$ cat src/rtl/fault_campaign_mid_pkg.sv
// Shared types and helpers for the fault-campaign controller: FSM states,
// LFSR tap table and fault index encode/decode.
package fault_campaign_pkg;

    typedef enum logic [1:0] {IDLE, LOAD, RUN, DONE} state_e;

    // Maximal-length Fibonacci tap masks (bit i = stage i feeds the XOR), widths 3..16.
    function automatic logic [15:0] lfsr_taps(input int w);
        case (w)
            3:       return 16'h0006;
            4:       return 16'h000C;
            5:       return 16'h0014;
            6:       return 16'h0030;
            7:       return 16'h0060;
            8:       return 16'h00B8;
            9:       return 16'h0110;
            10:      return 16'h0240;
            11:      return 16'h0500;
            12:      return 16'h0829;
            13:      return 16'h100D;
            14:      return 16'h2015;
            15:      return 16'h6000;
            16:      return 16'hD008;
            default: return 16'h0000;
        endcase
    endfunction

    function automatic int fault_site(input int k);
        return k >> 1;
    endfunction

    function automatic logic fault_val(input int k);
        return k[0];
    endfunction

    function automatic int fault_index(input int site, input logic val);
        return site * 2 + int'(val);
    endfunction

endpackage

$ cat src/rtl/fault_campaign_mid_if.sv
// Control, CUT-facing and result signals of the fault-campaign controller.
interface fault_campaign_mid_if #(
    parameter int IN_BITS   = 5,
    parameter int OUT_BITS  = 2,
    parameter int NUM_SITES = 11
);
    localparam int NUM_FAULTS = 2 * NUM_SITES;
    localparam int SW = $clog2(NUM_SITES);
    localparam int CW = $clog2(NUM_FAULTS + 1);

    logic                  START;
    logic                  ABORT;
    logic [IN_BITS-1:0]    TEST_IP;
    logic                  FAULT_EN;
    logic [SW-1:0]         FAULT_SITE;
    logic                  FAULT_VAL;
    logic                  FIL_INC;
    logic [OUT_BITS-1:0]   CUT_OP;
    logic [OUT_BITS-1:0]   FF_OP;
    logic [NUM_FAULTS-1:0] DET_MAP;
    logic [CW-1:0]         DET_COUNT;
    logic                  BUSY;
    logic                  DONE;

    modport master (
        input  START, ABORT, CUT_OP, FF_OP,
        output TEST_IP, FAULT_EN, FAULT_SITE, FAULT_VAL, FIL_INC,
               DET_MAP, DET_COUNT, BUSY, DONE
    );

    modport slave (
        output START, ABORT, CUT_OP, FF_OP,
        input  TEST_IP, FAULT_EN, FAULT_SITE, FAULT_VAL, FIL_INC,
               DET_MAP, DET_COUNT, BUSY, DONE
    );
endinterface

$ cat src/rtl/fcm_pattern_gen.sv
// Pattern source for the campaign: binary up-counter or Fibonacci LFSR,
// restarted per fault and stepped once per compared pattern.
module fcm_pattern_gen
    import fault_campaign_pkg::*;
#(
    parameter int IN_BITS  = 5,
    parameter int PAT_MODE = 0
) (
    input  logic               clk,
    input  logic               rst,
    input  logic               restart,
    input  logic               step,
    output logic [IN_BITS-1:0] pattern
);
    logic [IN_BITS-1:0] nxt;

    generate
        if (PAT_MODE == 1) begin : g_lfsr
            localparam logic [IN_BITS-1:0] TAPS = IN_BITS'(lfsr_taps(IN_BITS));
            assign nxt = {pattern[IN_BITS-2:0], ^(pattern & TAPS)};
        end else begin : g_cnt
            assign nxt = pattern + 1'b1;
        end
    endgenerate

    // Reset value is zero in both modes; restart loads the real seed before any RUN.
    always_ff @(posedge clk) begin
        if (rst)
            pattern <= '0;
        else if (restart)
            pattern <= (PAT_MODE == 1) ? {IN_BITS{1'b1}} : '0;
        else if (step)
            pattern <= nxt;
    end
endmodule

$ cat src/rtl/fault_campaign_mid.sv
// Fault-simulation controller: walks every stuck-at fault, applies NUM_PAT
// patterns to faulty and fault-free CUTs, and records detection and coverage.
module fault_campaign_mid
    import fault_campaign_pkg::*;
#(
    parameter int IN_BITS   = 5,
    parameter int OUT_BITS  = 2,
    parameter int NUM_SITES = 11,
    parameter int NUM_PAT   = 32,
    parameter int PAT_MODE  = 0,
    parameter int DROP      = 1
) (
    input  logic                clk,
    input  logic                rst,
    fault_campaign_mid_if.master bus
);
    localparam int NUM_FAULTS = 2 * NUM_SITES;
    localparam int KW = $clog2(NUM_FAULTS);
    localparam int SW = $clog2(NUM_SITES);
    localparam int CW = $clog2(NUM_FAULTS + 1);
    localparam int PW = (NUM_PAT > 1) ? $clog2(NUM_PAT) : 1;

    state_e                state, state_nx;
    logic [KW-1:0]         k;
    logic [PW-1:0]         p;
    logic [NUM_FAULTS-1:0] det_map;
    logic [CW-1:0]         det_count;
    logic [OUT_BITS-1:0]   diff;
    logic                  mism, last_pat, last_fault;
    logic                  start_c, next_c, step_c, set_det;

    assign diff       = bus.CUT_OP ^ bus.FF_OP;
    assign mism       = |diff;
    assign last_pat   = (p == PW'(NUM_PAT - 1));
    assign last_fault = (k == KW'(NUM_FAULTS - 1));

    always_ff @(posedge clk) begin
        if (rst) state <= IDLE;
        else     state <= state_nx;
    end

    always_comb begin
        state_nx = state;
        start_c  = 1'b0;
        next_c   = 1'b0;
        step_c   = 1'b0;
        set_det  = 1'b0;
        if (bus.ABORT) begin
            state_nx = IDLE;
        end else begin
            case (state)
                IDLE, DONE: begin
                    if (bus.START) begin
                        start_c  = 1'b1;
                        state_nx = LOAD;
                    end
                end
                LOAD: state_nx = RUN;
                RUN: begin
                    set_det = mism;
                    if (last_pat || (DROP != 0 && mism)) begin
                        if (last_fault) begin
                            state_nx = DONE;
                        end else begin
                            next_c   = 1'b1;
                            state_nx = LOAD;
                        end
                    end else begin
                        step_c = 1'b1;
                    end
                end
                default: state_nx = IDLE;
            endcase
        end
    end

    // Pattern source restarts on the edge entering LOAD so LOAD already shows pattern 0.
    always_ff @(posedge clk) begin
        if (rst) begin
            k         <= '0;
            p         <= '0;
            det_map   <= '0;
            det_count <= '0;
        end else begin
            if (start_c) begin
                k         <= '0;
                det_map   <= '0;
                det_count <= '0;
            end else if (next_c) begin
                k <= k + 1'b1;
            end
            if (start_c || next_c)
                p <= '0;
            else if (step_c)
                p <= p + 1'b1;
            if (set_det) begin
                det_map[k] <= 1'b1;
                if (!det_map[k])
                    det_count <= det_count + 1'b1;
            end
        end
    end

    fcm_pattern_gen #(
        .IN_BITS  (IN_BITS),
        .PAT_MODE (PAT_MODE)
    ) u_pat (
        .clk     (clk),
        .rst     (rst),
        .restart (start_c || next_c),
        .step    (step_c),
        .pattern (bus.TEST_IP)
    );

    assign bus.FAULT_EN   = (state == LOAD) || (state == RUN);
    assign bus.BUSY       = (state == LOAD) || (state == RUN);
    assign bus.FIL_INC    = (state == LOAD);
    assign bus.DONE       = (state == DONE);
    assign bus.FAULT_SITE = SW'(fault_site(int'(k)));
    assign bus.FAULT_VAL  = fault_val(int'(k));
    assign bus.DET_MAP    = det_map;
    assign bus.DET_COUNT  = det_count;
endmodule

$ cat src/flat_wrapper.sv
// flat-port wrapper written by rule: the top's interface ports become plain ports
module fault_campaign_mid_flat import fault_campaign_pkg::*;
#(
    parameter int IN_BITS   = 5,
    parameter int OUT_BITS  = 2,
    parameter int NUM_SITES = 11,
    parameter int NUM_PAT   = 32,
    parameter int PAT_MODE  = 0,
    parameter int DROP      = 1
)
  (clk, rst, bus_START, bus_ABORT, bus_CUT_OP, bus_FF_OP, bus_TEST_IP, bus_FAULT_EN, bus_FAULT_SITE, bus_FAULT_VAL, bus_FIL_INC, bus_DET_MAP, bus_DET_COUNT, bus_BUSY, bus_DONE);
  fault_campaign_mid_if #(.IN_BITS(IN_BITS), .OUT_BITS(OUT_BITS), .NUM_SITES(NUM_SITES)) bus_i ();
  input  logic clk;
  input  logic rst;
  input wire logic [$bits(bus_i.START)-1:0] bus_START;
  input wire logic [$bits(bus_i.ABORT)-1:0] bus_ABORT;
  input wire logic [$bits(bus_i.CUT_OP)-1:0] bus_CUT_OP;
  input wire logic [$bits(bus_i.FF_OP)-1:0] bus_FF_OP;
  output wire logic [$bits(bus_i.TEST_IP)-1:0] bus_TEST_IP;
  output wire logic [$bits(bus_i.FAULT_EN)-1:0] bus_FAULT_EN;
  output wire logic [$bits(bus_i.FAULT_SITE)-1:0] bus_FAULT_SITE;
  output wire logic [$bits(bus_i.FAULT_VAL)-1:0] bus_FAULT_VAL;
  output wire logic [$bits(bus_i.FIL_INC)-1:0] bus_FIL_INC;
  output wire logic [$bits(bus_i.DET_MAP)-1:0] bus_DET_MAP;
  output wire logic [$bits(bus_i.DET_COUNT)-1:0] bus_DET_COUNT;
  output wire logic [$bits(bus_i.BUSY)-1:0] bus_BUSY;
  output wire logic [$bits(bus_i.DONE)-1:0] bus_DONE;
  assign bus_i.START = bus_START;
  assign bus_i.ABORT = bus_ABORT;
  assign bus_i.CUT_OP = bus_CUT_OP;
  assign bus_i.FF_OP = bus_FF_OP;
  assign bus_TEST_IP = bus_i.TEST_IP;
  assign bus_FAULT_EN = bus_i.FAULT_EN;
  assign bus_FAULT_SITE = bus_i.FAULT_SITE;
  assign bus_FAULT_VAL = bus_i.FAULT_VAL;
  assign bus_FIL_INC = bus_i.FIL_INC;
  assign bus_DET_MAP = bus_i.DET_MAP;
  assign bus_DET_COUNT = bus_i.DET_COUNT;
  assign bus_BUSY = bus_i.BUSY;
  assign bus_DONE = bus_i.DONE;
  fault_campaign_mid #(.IN_BITS(IN_BITS), .OUT_BITS(OUT_BITS), .NUM_SITES(NUM_SITES), .NUM_PAT(NUM_PAT), .PAT_MODE(PAT_MODE), .DROP(DROP)) u_core (.clk(clk), .rst(rst), .bus(bus_i));
endmodule
$ cat config.mk
export PLATFORM = asap7
export DESIGN_NAME = fault_campaign_mid_flat
export DESIGN_NICKNAME = d
export VERILOG_FILES = /design/src/rtl/fault_campaign_mid_pkg.sv /design/src/rtl/fault_campaign_mid_if.sv /design/src/rtl/fcm_pattern_gen.sv /design/src/rtl/fault_campaign_mid.sv /design/src/flat_wrapper.sv
export SDC_FILE = /design/constraint.sdc
export NUM_CORES = 1
export LEC_CHECK = 0
export CELL_PAD_IN_SITES_DETAIL_PLACEMENT = 2
export CELL_PAD_IN_SITES_GLOBAL_PLACEMENT = 2
export CORE_MARGIN = 1.2
export CORE_UTILIZATION = 40
export CORNER = TC
export DETAILED_ROUTE_END_ITERATION = 8
export DONT_BUFFER_PORTS = 1
export PLACE_DENSITY = 0.79
export SLEW_MARGIN = 15
export SYNTH_ARGS = -nofsm -noshare
export SYNTH_HDL_FRONTEND = slang
export SYNTH_SLANG_ARGS = --single-unit
$ cat constraint.sdc
# times in ps, capacitances in fF
create_clock -name clk -period 400 [get_ports clk]
set_clock_uncertainty 20 [all_clocks]
set_input_delay 20 -clock clk [delete_from_list [all_inputs] [get_ports clk]]
set_output_delay 20 -clock clk [all_outputs]
set_load 1 [all_outputs]
Word-level counts from Yosys, hierarchy flattened
Index checks and enable logic that the tools add are counted.
{"block": "totals", "regBits": 44, "input_bits": 8, "out_inout_bits": 41, "elab_cells": 58}
{"block": "classes", "n_reduce_logical": 11, "eq_ne": 7, "order_cmp": 2, "bitwise_logic": 2, "n_addsub": 4, "muxes": 26}
{"cell": "22-bit 2-to-1 mux", "n": 3}
{"cell": "22-bit OR", "n": 1}
{"cell": "5-bit by 1-bit adder with 5-bit output (second input constant)", "n": 4}
{"cell": "5-bit 2-to-1 mux", "n": 3}
{"cell": "1-bit 2-to-1 mux", "n": 14}
{"cell": "5-bit == test (second input constant)", "n": 2}
{"cell": "2-bit OR reduction", "n": 5}
{"cell": "5-bit by 6-bit less-than comparator with 1-bit output (second input constant)", "n": 1}
{"cell": "2-bit 2-to-1 mux", "n": 3}
{"cell": "2-bit case mux with 3 select lines", "n": 1}
{"cell": "1-bit binary-select mux with 5-bit select", "n": 1}
{"cell": "1-bit demux with 5-bit select", "n": 1}
{"cell": "5-bit by 1-bit >= comparator with 1-bit output (second input constant)", "n": 1}
{"cell": "2-bit == test (second input constant)", "n": 2}
{"cell": "1-bit logical OR", "n": 3}
{"cell": "2-bit by 1-bit == test with 1-bit output (second input constant)", "n": 1}
{"cell": "2-bit zero test", "n": 1}
{"cell": "2-bit by 1-bit != test with 1-bit output (second input constant)", "n": 1}
{"cell": "2-bit != test (second input constant)", "n": 1}
{"cell": "2-bit AND reduction", "n": 1}
{"cell": "2-bit bitwise XOR", "n": 1}
{"cell": "1-bit logical AND", "n": 1}

Depth between registers and ports, before layout
Gate-level depths: netlist of run 1.
{"block": "depth", "depth_word": 8, "ltp_mapped": 8}

Modules after synthesis
Synthesis of run 1 repeated with hierarchy kept, for this count alone.
{"block": "unflattened", "hier_cells": 269, "area_unflattened_um2": 33.242}
{"mod": "fault_campaign_mid", "cells_each": 245, "area_per_inst_um2": 30.006, "seq_area_each_um2": 11.372, "n_inst": 1}
{"mod": "fcm_pattern_gen", "cells_each": 24, "area_per_inst_um2": 3.237, "seq_area_each_um2": 1.458, "n_inst": 1}

Worst setup path after synthesis of run 1
OpenSTA, ideal clock, no wires.
{"block": "synth_timing", "kind": "register to register", "from": "register u_core.k[1]", "to": "register u_core.det_count[1], in the netlist u_core.bus.DET_COUNT[1]", "setup_time_ps": 21.5, "period_less_slack_ps": 338.0, "setup_slack_ps": 62.0, "t_arrival_ps": 296.4, "path_buffers": 2, "stages_incl_launch_ff": 9, "path_cell_list": "DFFHQNx1 > BUFx12f > NAND2x1 > OA211x2 > OA21x2 > OR4x1 > BUFx6f > OR5x1 > NAND3x1"}
{"block": "synth_between", "elab_chain_len": 4}
{"item": "from (decl)", "line": "fault_campaign_mid.sv:24", "rtl": "logic [KW-1:0] k;"}
{"item": "from (signal assigned)", "line": "fault_campaign_mid.sv:90", "rtl": "k <= k + 1'b1;"}
{"item": "1-bit binary-select mux with 5-bit select", "line": "fault_campaign_mid.sv:98", "rtl": "if (!det_map[k])"}
{"item": "1-bit 2-to-1 mux (not written as such)", "line": "fault_campaign_mid.sv:98"}
{"item": "5-bit 2-to-1 mux", "line": "fault_campaign_mid.sv:98"}
{"item": "5-bit 2-to-1 mux", "line": "fault_campaign_mid.sv:96", "rtl": "if (set_det) begin"}
{"item": "to (signal assigned)", "line": "fault_campaign_mid.sv:99", "rtl": "det_count <= det_count + 1'b1;"}
{"item": "to (decl)", "line": "fault_campaign_mid.sv:27", "rtl": "logic [CW-1:0] det_count;"}
No other way between the ends. The select of a mux whose other input is x is not followed.
A chain may end at the register's enable or synchronous reset.

Worst setup path after layout of run 1
{"block": "layout_timing", "from": "register u_core.k[1]", "to": "register u_core.det_count[3], in the netlist u_core.bus.DET_COUNT[3]"}
Same word-level chain as after synthesis.

==> impl_metrics.env, run 1 <==
export IMPL_cp_num_buf_inv=2
export IMPL_rsz0062_at_grt="false"
export IMPL_cts_path_max_buffers=2
export IMPL_wire_per_inst_um=2.10
export IMPL_final_cell_mix="DFFHQNx1 (44), INVx1 (41), OR3x1 (27)"
export IMPL_synthCells=269
export IMPL_drive_above_1_share_pct=25.0
export IMPL_crit_fanout=16
export IMPL_power_density_mw_per_mm2=5860
export IMPL_numPortBuffers=0
export IMPL_floorplan_initialDensity_pct=41.6
export IMPL_crit_type="reg2reg"
export IMPL_hold_violations=0
export IMPL_crit_path_start_kind="register"
export IMPL_clock_sinks=44
export IMPL_setup_viol=0
export IMPL_cts_hold_buf=9
export IMPL_worstHoldPathType="in2reg"
export IMPL_cts_max_level=2
export IMPL_insertion_delay_ps=56
export IMPL_fp_dieH_um=11.6
export IMPL_fin_cells=342
export IMPL_die_w_um=11.6
export IMPL_pin_count=49
export IMPL_fin_crit_sh_pct=84.2
export IMPL_synth_seq_cells=44
export IMPL_placed_cells=325
export IMPL_max_freq_mhz=2970
export IMPL_vias=2365
export IMPL_required_ps=438
export IMPL_crit_arrival_ps=375
export IMPL_final_common_cell="DFFHQNx1"
export IMPL_numCtsBuffers=5
export IMPL_grt_ovfl_total=0
export IMPL_post_route_util_pct=44.3
export IMPL_ant_nets=0
export IMPL_peakVddDrop_v=0.00151
export IMPL_path_clk_slew_ps=40
export IMPL_setup_tns_ps=0
export IMPL_ys_warn_count=1
export IMPL_ys_seq_area_share_pct=37.7
export IMPL_drt_iter0_drc=42
export IMPL_worst_slew_pin_slew_ps=118
export IMPL_grt_start_max_net_pins=18
export IMPL_status="finished clean"
export IMPL_rows=33
export IMPL_root_buffer="BUFx2"
export IMPL_first_global_vias=2363
export IMPL_die_area_um2=135
export IMPL_synth_area_um2=34.0
export IMPL_coreArea_um2=81.8
export IMPL_postCtsSetupBuffers=0
export IMPL_p_total_w=0.000213
export IMPL_cts_tree="done"
export IMPL_grt_use_total_pct=6.52
export IMPL_routed_wirelength_um=718
export IMPL_synth_main_ff_cell="DFFHQNx1"
export IMPL_slew_headroom_pct=63.2
export IMPL_end_kind="register"
export IMPL_dpl_hpwl_um=548
export IMPL_max_stage_delay_ps=63
export IMPL_cpMaxStageDelayCell="DFFHQNx1"
export IMPL_postSynthNetCount=277
export IMPL_p_leak_nw=32.3
export IMPL_avgSynthCellArea_um2=0.127
export IMPL_design_area_um2=36.2
export IMPL_critPathTopFamily="compound AO/OA/AOI/OAI gates"
export IMPL_diodes=0
export IMPL_dpl_cell_area_um2=34.9
export IMPL_dr_pass1_iters=4
export IMPL_max_cap_violations=0
export IMPL_via_per_inst=6.92
export IMPL_nNetsFinal=283
export IMPL_slew_viol_final=0
export IMPL_worstPathCellList="BUFx3 > NAND2x1 > OA211x2 > OR3x1 > AO32x1 > BUFx3 > OA211x2 > OR3x1"
export IMPL_synth_cell_types=29
export IMPL_grt_pass1_wl_um=1140
export IMPL_gp_congestion=0.550
export IMPL_drc_errors=0
export IMPL_area_growth_pct=6.47
export IMPL_synth_async_reset_ratio_pct=0
export IMPL_cts_resized=0
export IMPL_period_needed_ps=337
## report_power, final
group	total (W)	leakage (nW)	switching, W	internal (W)
clock	0.0000700	0.793	0.0000433	0.0000267
combinational	0.0000128	21.9	0.00000822	0.00000455
sequential	0.000130	9.62	0.000000500	0.000129
total	0.000213	32.3	0.0000520	0.000160
## final cells by class
cell class / instances / area [um2]
clock inverter: 1 / 0.0729
multi-input combinational: 164 / 17.6
sequential: 44 / 12.8
timing repair buffer: 15 / 1.18
fill: 523 / 45.5
tap: 66 / 1.92
inverter: 45 / 2.04
clock buffer: 7 / 0.642
## tightest hold or removal path, stage by stage
cell and delay (ps):
BUFx2 17, NOR2x1 11, BUFx2 19, OA21x2 16, BUFx2 17
## stage by stage
stage,setup slack (ps),hold WS [ps]
floorplan,62.0,14.0
global placement,69.4,-2.83
detailed placement,68.2,-2.72
CTS,63.8,1.16
global route,52.5,2.14
finish,63.1,3.41
## registers in the layout, indices dropped and copies added (netlist names)
name                  flops
u_core.bus.DET_COUNT      5
u_core.bus.DET_MAP       22
u_core.k                  5
u_core.p                  5
u_core.state              2
u_core.u_pat.pattern      5
## cell families after synthesis
| kind of cell | synth area share [%] |
|---|---|
| simple gates | 27.0 |
| buf+inv | 10.7 |
| compound gates | 20.8 |
| flops | 37.7 |
| xor+xnor | 3.77 |
## cells in the mapped netlist (4+ instances only)
library cell  count  area [um2]
BUFx2             9       0.656
OA21x2            5       0.510
XNOR2x2           5       0.802
OAI21x1           5       0.583
NOR2x1           10       0.875
OR2x2             8       0.700
DFFHQNx1         44        12.8
OR3x1            27        2.36
OR5x1             4       0.467
AO21x1            6       0.525
AO32x1            7       0.816
OR4x1             4       0.408
AND3x1           14        1.22
OA211x2          12        1.40
INVx1            41        1.79
AND2x2            9       0.787
OAI22x1          16        2.33
NAND2x1          18        1.57
## layer usage
metal | wire length (um) | global-route usage [%]
M2 | 291 | 14.3
M3 | 348 | 13.1
M4 | 50 | 2.38
M5 | 28 | 2.00
M6 | 0 | 0
M7 | 0 | 0
## final timing paths
kind / from / end / slack (ps) / cells past startpoint
max: u_core.k[1] / u_core.bus.DET_COUNT[3] / 63 / 8
min: bus_ABORT / u_core.state[1] / 3 / 5
max reg2reg: u_core.k[1] / u_core.bus.DET_COUNT[3] / 63 / 8
min reg2reg: u_core.bus.DET_MAP[3] / u_core.bus.DET_MAP[3] / 32 / 1
No activity file was read; power rests on OpenSTA's default activity.
==> inputs of run 2 (changes only) <==
CORE_UTILIZATION = 36   (was 40)
PLACE_DENSITY = 0.75   (was 0.79)
clock period = 300 ps   (was 400 ps; I/O delays follow)
==> run 2 against run 1 <==
  * The flow now finishes with violations (setup timing)
  * Utilization grew 3.1 points
  * Non-clock buffer count is 71 higher
  * Worst hold slack worse by 1.4 ps
  * Via count rose by 16%
  * Routed wire length up 23%
  * Sequential power grew 33%
  * Cell count grew 22%
  * Critical path depth decreased by 1
  * Highest routed layer unchanged
  * Largest cell class unchanged
  * Cell area increased by 19%
  * Setup slack worse by 96 ps
  * Power is 49% higher
==> impl_metrics.env, run 2 (synthesized netlist as in run 1, its figures left out) <==
export IMPL_dr_wl_m4_um=64
export IMPL_die_w_um=12.1
export IMPL_largest_register_ffs=22
export IMPL_drc_errors=0
export IMPL_setup_tns_ps=-125
export IMPL_wire_per_inst_um=2.12
export IMPL_r2r_start="u_core.k[1]"
export IMPL_hold_violations=0
export IMPL_max_freq_mhz=3010
export IMPL_dpl_hpwl_um=603
export IMPL_grt_start_max_net_pins=26
export IMPL_hold_start="bus_ABORT"
export IMPL_p_switching_w=0.0000734
export IMPL_hold_path_cell_count=6
export IMPL_die_area_um2=147
export IMPL_p_sw_share_pct=23.3
export IMPL_dr_wl_m3_um=441
export IMPL_cpMaxStageDelayCell="DFFHQNx1"
export IMPL_timing_final_ws_setup_ps=-32.5
export IMPL_insertion_delay_ps=57
export IMPL_max_cap_violations=0
export IMPL_slew_viol_final=0
export IMPL_numPortBuffers=0
export IMPL_fp_dieH_um=12.1
export IMPL_pin_count=49
export IMPL_cts_path_max_buffers=2
export IMPL_p_comb_share_pct=7.5
export IMPL_p_total_w=0.000316
export IMPL_cts_tree="done"
export IMPL_dr_pass1_iters=4
export IMPL_post_route_util_pct=47.4
export IMPL_vias=2748
export IMPL_r2r_cells=7
export IMPL_root_buffer="BUFx2"
export IMPL_via_per_inst=6.59
export IMPL_r2r_slack_ps=-33
export IMPL_area_growth_pct=27.2
export IMPL_floorplan_initialDensity_pct=37.3
export IMPL_final_cell_mix="BUFx3 (50), DFFHQNx1 (44), INVx1 (41)"
export IMPL_cts_max_level=2
export IMPL_grt_use_total_pct=6.75
export IMPL_final_common_cell="BUFx3"
export IMPL_worstHoldEndpoint="u_core.bus.DET_COUNT[0]"
export IMPL_failed_checks="setup timing"
export IMPL_fin_crit_sh_pct=111
export IMPL_crit_fanout=6
export IMPL_top_layer="M5"
export IMPL_rows=35
export IMPL_setup_viol=5
export IMPL_crit_type="reg2reg"
export IMPL_seqPwrFrac_pct=54.7
export IMPL_power_density_mw_per_mm2=7290
export IMPL_gp_congestion=0.557
export IMPL_worstHoldPathType="in2reg"
export IMPL_nNetsFinal=354
export IMPL_ant_nets=0
export IMPL_peakVddDrop_v=0.00203
export IMPL_p_leak_nw=46.7
export IMPL_worst_slew_pin_slew_ps=60.3
export IMPL_m2Wirelength_um=348
export IMPL_grt_pass1_wl_um=1290
export IMPL_path_clk_slew_ps=44
export IMPL_period_needed_ps=333
export IMPL_crit_path_start_kind="register"
export IMPL_coreArea_um2=91.3
export IMPL_max_stage_delay_ps=74
export IMPL_num_fill_cells=606
export IMPL_drive_above_1_share_pct=41.5
export IMPL_r2r_end="u_core.bus.DET_COUNT[1]"
export IMPL_slew_headroom_pct=81.1
export IMPL_status="finished, violations left"
export IMPL_routed_wirelength_um=884
export IMPL_drt_iter0_drc=81
export IMPL_numCtsBuffers=5
export IMPL_diodes=0
export IMPL_end_kind="register"
export IMPL_p_int_w=0.000242
export IMPL_place_ws_ps=-18.5
export IMPL_clock_sinks=44
export IMPL_worstPathCellList="BUFx3 > NAND2x1 > OA211x2 > OR3x1 > AO32x1 > OR5x1 > NAND3x1"
export IMPL_required_ps=321
export IMPL_crit_arrival_ps=354
export IMPL_first_global_vias=2601
export IMPL_grt_ovfl_total=0
export IMPL_power_frac_clock_pct=37.8
export IMPL_rsz0062_at_grt="true"
run 2: changes by cell type in the layout (fill, tap and decap cells not counted), moves of 3 or more:
cell	delta
BUFx3	+44
BUFx2	+20
BUFx6f	+5
BUFx4f	+3
run 2: cell type report:
cell class	count	area [um2]	share of cell area, %
timing repair buffer	86	7.45	17.2
multi-input combinational	164	17.9	41.4
sequential	44	12.8	29.6
tap	70	2.04	4.71
clock buffer	8	0.991	2.29
inverter	45	2.04	4.71
run 2: how the worst max path moves through the flow:
stage                            from                       to  slack (ps)  depth (start not counted)
after floorplan           u_core.k[1]  u_core.bus.DET_COUNT[1]         -34                          8
after global placement    u_core.k[1]  u_core.bus.DET_COUNT[1]         -14                          7
after detailed placement  u_core.k[1]  u_core.bus.DET_COUNT[1]         -19                          7
after CTS                 u_core.k[1]  u_core.bus.DET_COUNT[1]         -26                          7
after global routing      u_core.k[1]  u_core.bus.DET_COUNT[0]         -39                          8
final                     u_core.k[1]  u_core.bus.DET_COUNT[1]         -33                          7
run 2: what timing repair did:
item / 4_1_cts / 5_1_grt
gates cloned: 0 / 2
hold endpoints to repair: 44 / 40
pin swaps: 2 / 15
gates resized for setup: 0 / 9
hold buffers: 24 / 6
setup endpoints to repair: 6 / 29
setup buffers: 1 / 6
run 2: worst max-delay path, delay by kind of cell, from the launching register on:
kind	cells	cell delay (ps)
simple gates	4	113
buf+inv	1	32
flops	1	74
compound gates	2	76
run 2: routing by layer:
layer  vias to the layer above  global-route usage [%]
M7                           -                       0
M6                           0                       0
M5                           0                    1.79
M4                          37                    2.43
M3                         111                    14.0
M2                        1534                    14.6
M1                        1066                       -
run 2: through the flow:
step,instance area [um2],instances,hold slack [ps]
finish,43.3,417,2.01
global route,43.3,417,3.44
CTS,41.8,404,-77.0
detailed placement,39.0,371,-7.87
global placement,39.0,371,-8.14
floorplan,34.0,269,9.00
run 2: power by group through the flow:
| stage | registers (W) | logic (W) | clock network (W) |
|---|---|---|---|
| CTS | 0.000173 | 0.0000196 | 0.000121 |
| finish | 0.000173 | 0.0000238 | 0.000119 |
| global placement | 0.000181 | 0.0000176 | 0 |
| floorplan | 0.000181 | 0.0000149 | 0 |
| global route | 0.000173 | 0.0000251 | 0.000126 |
| detailed placement | 0.000181 | 0.0000177 | 0 |
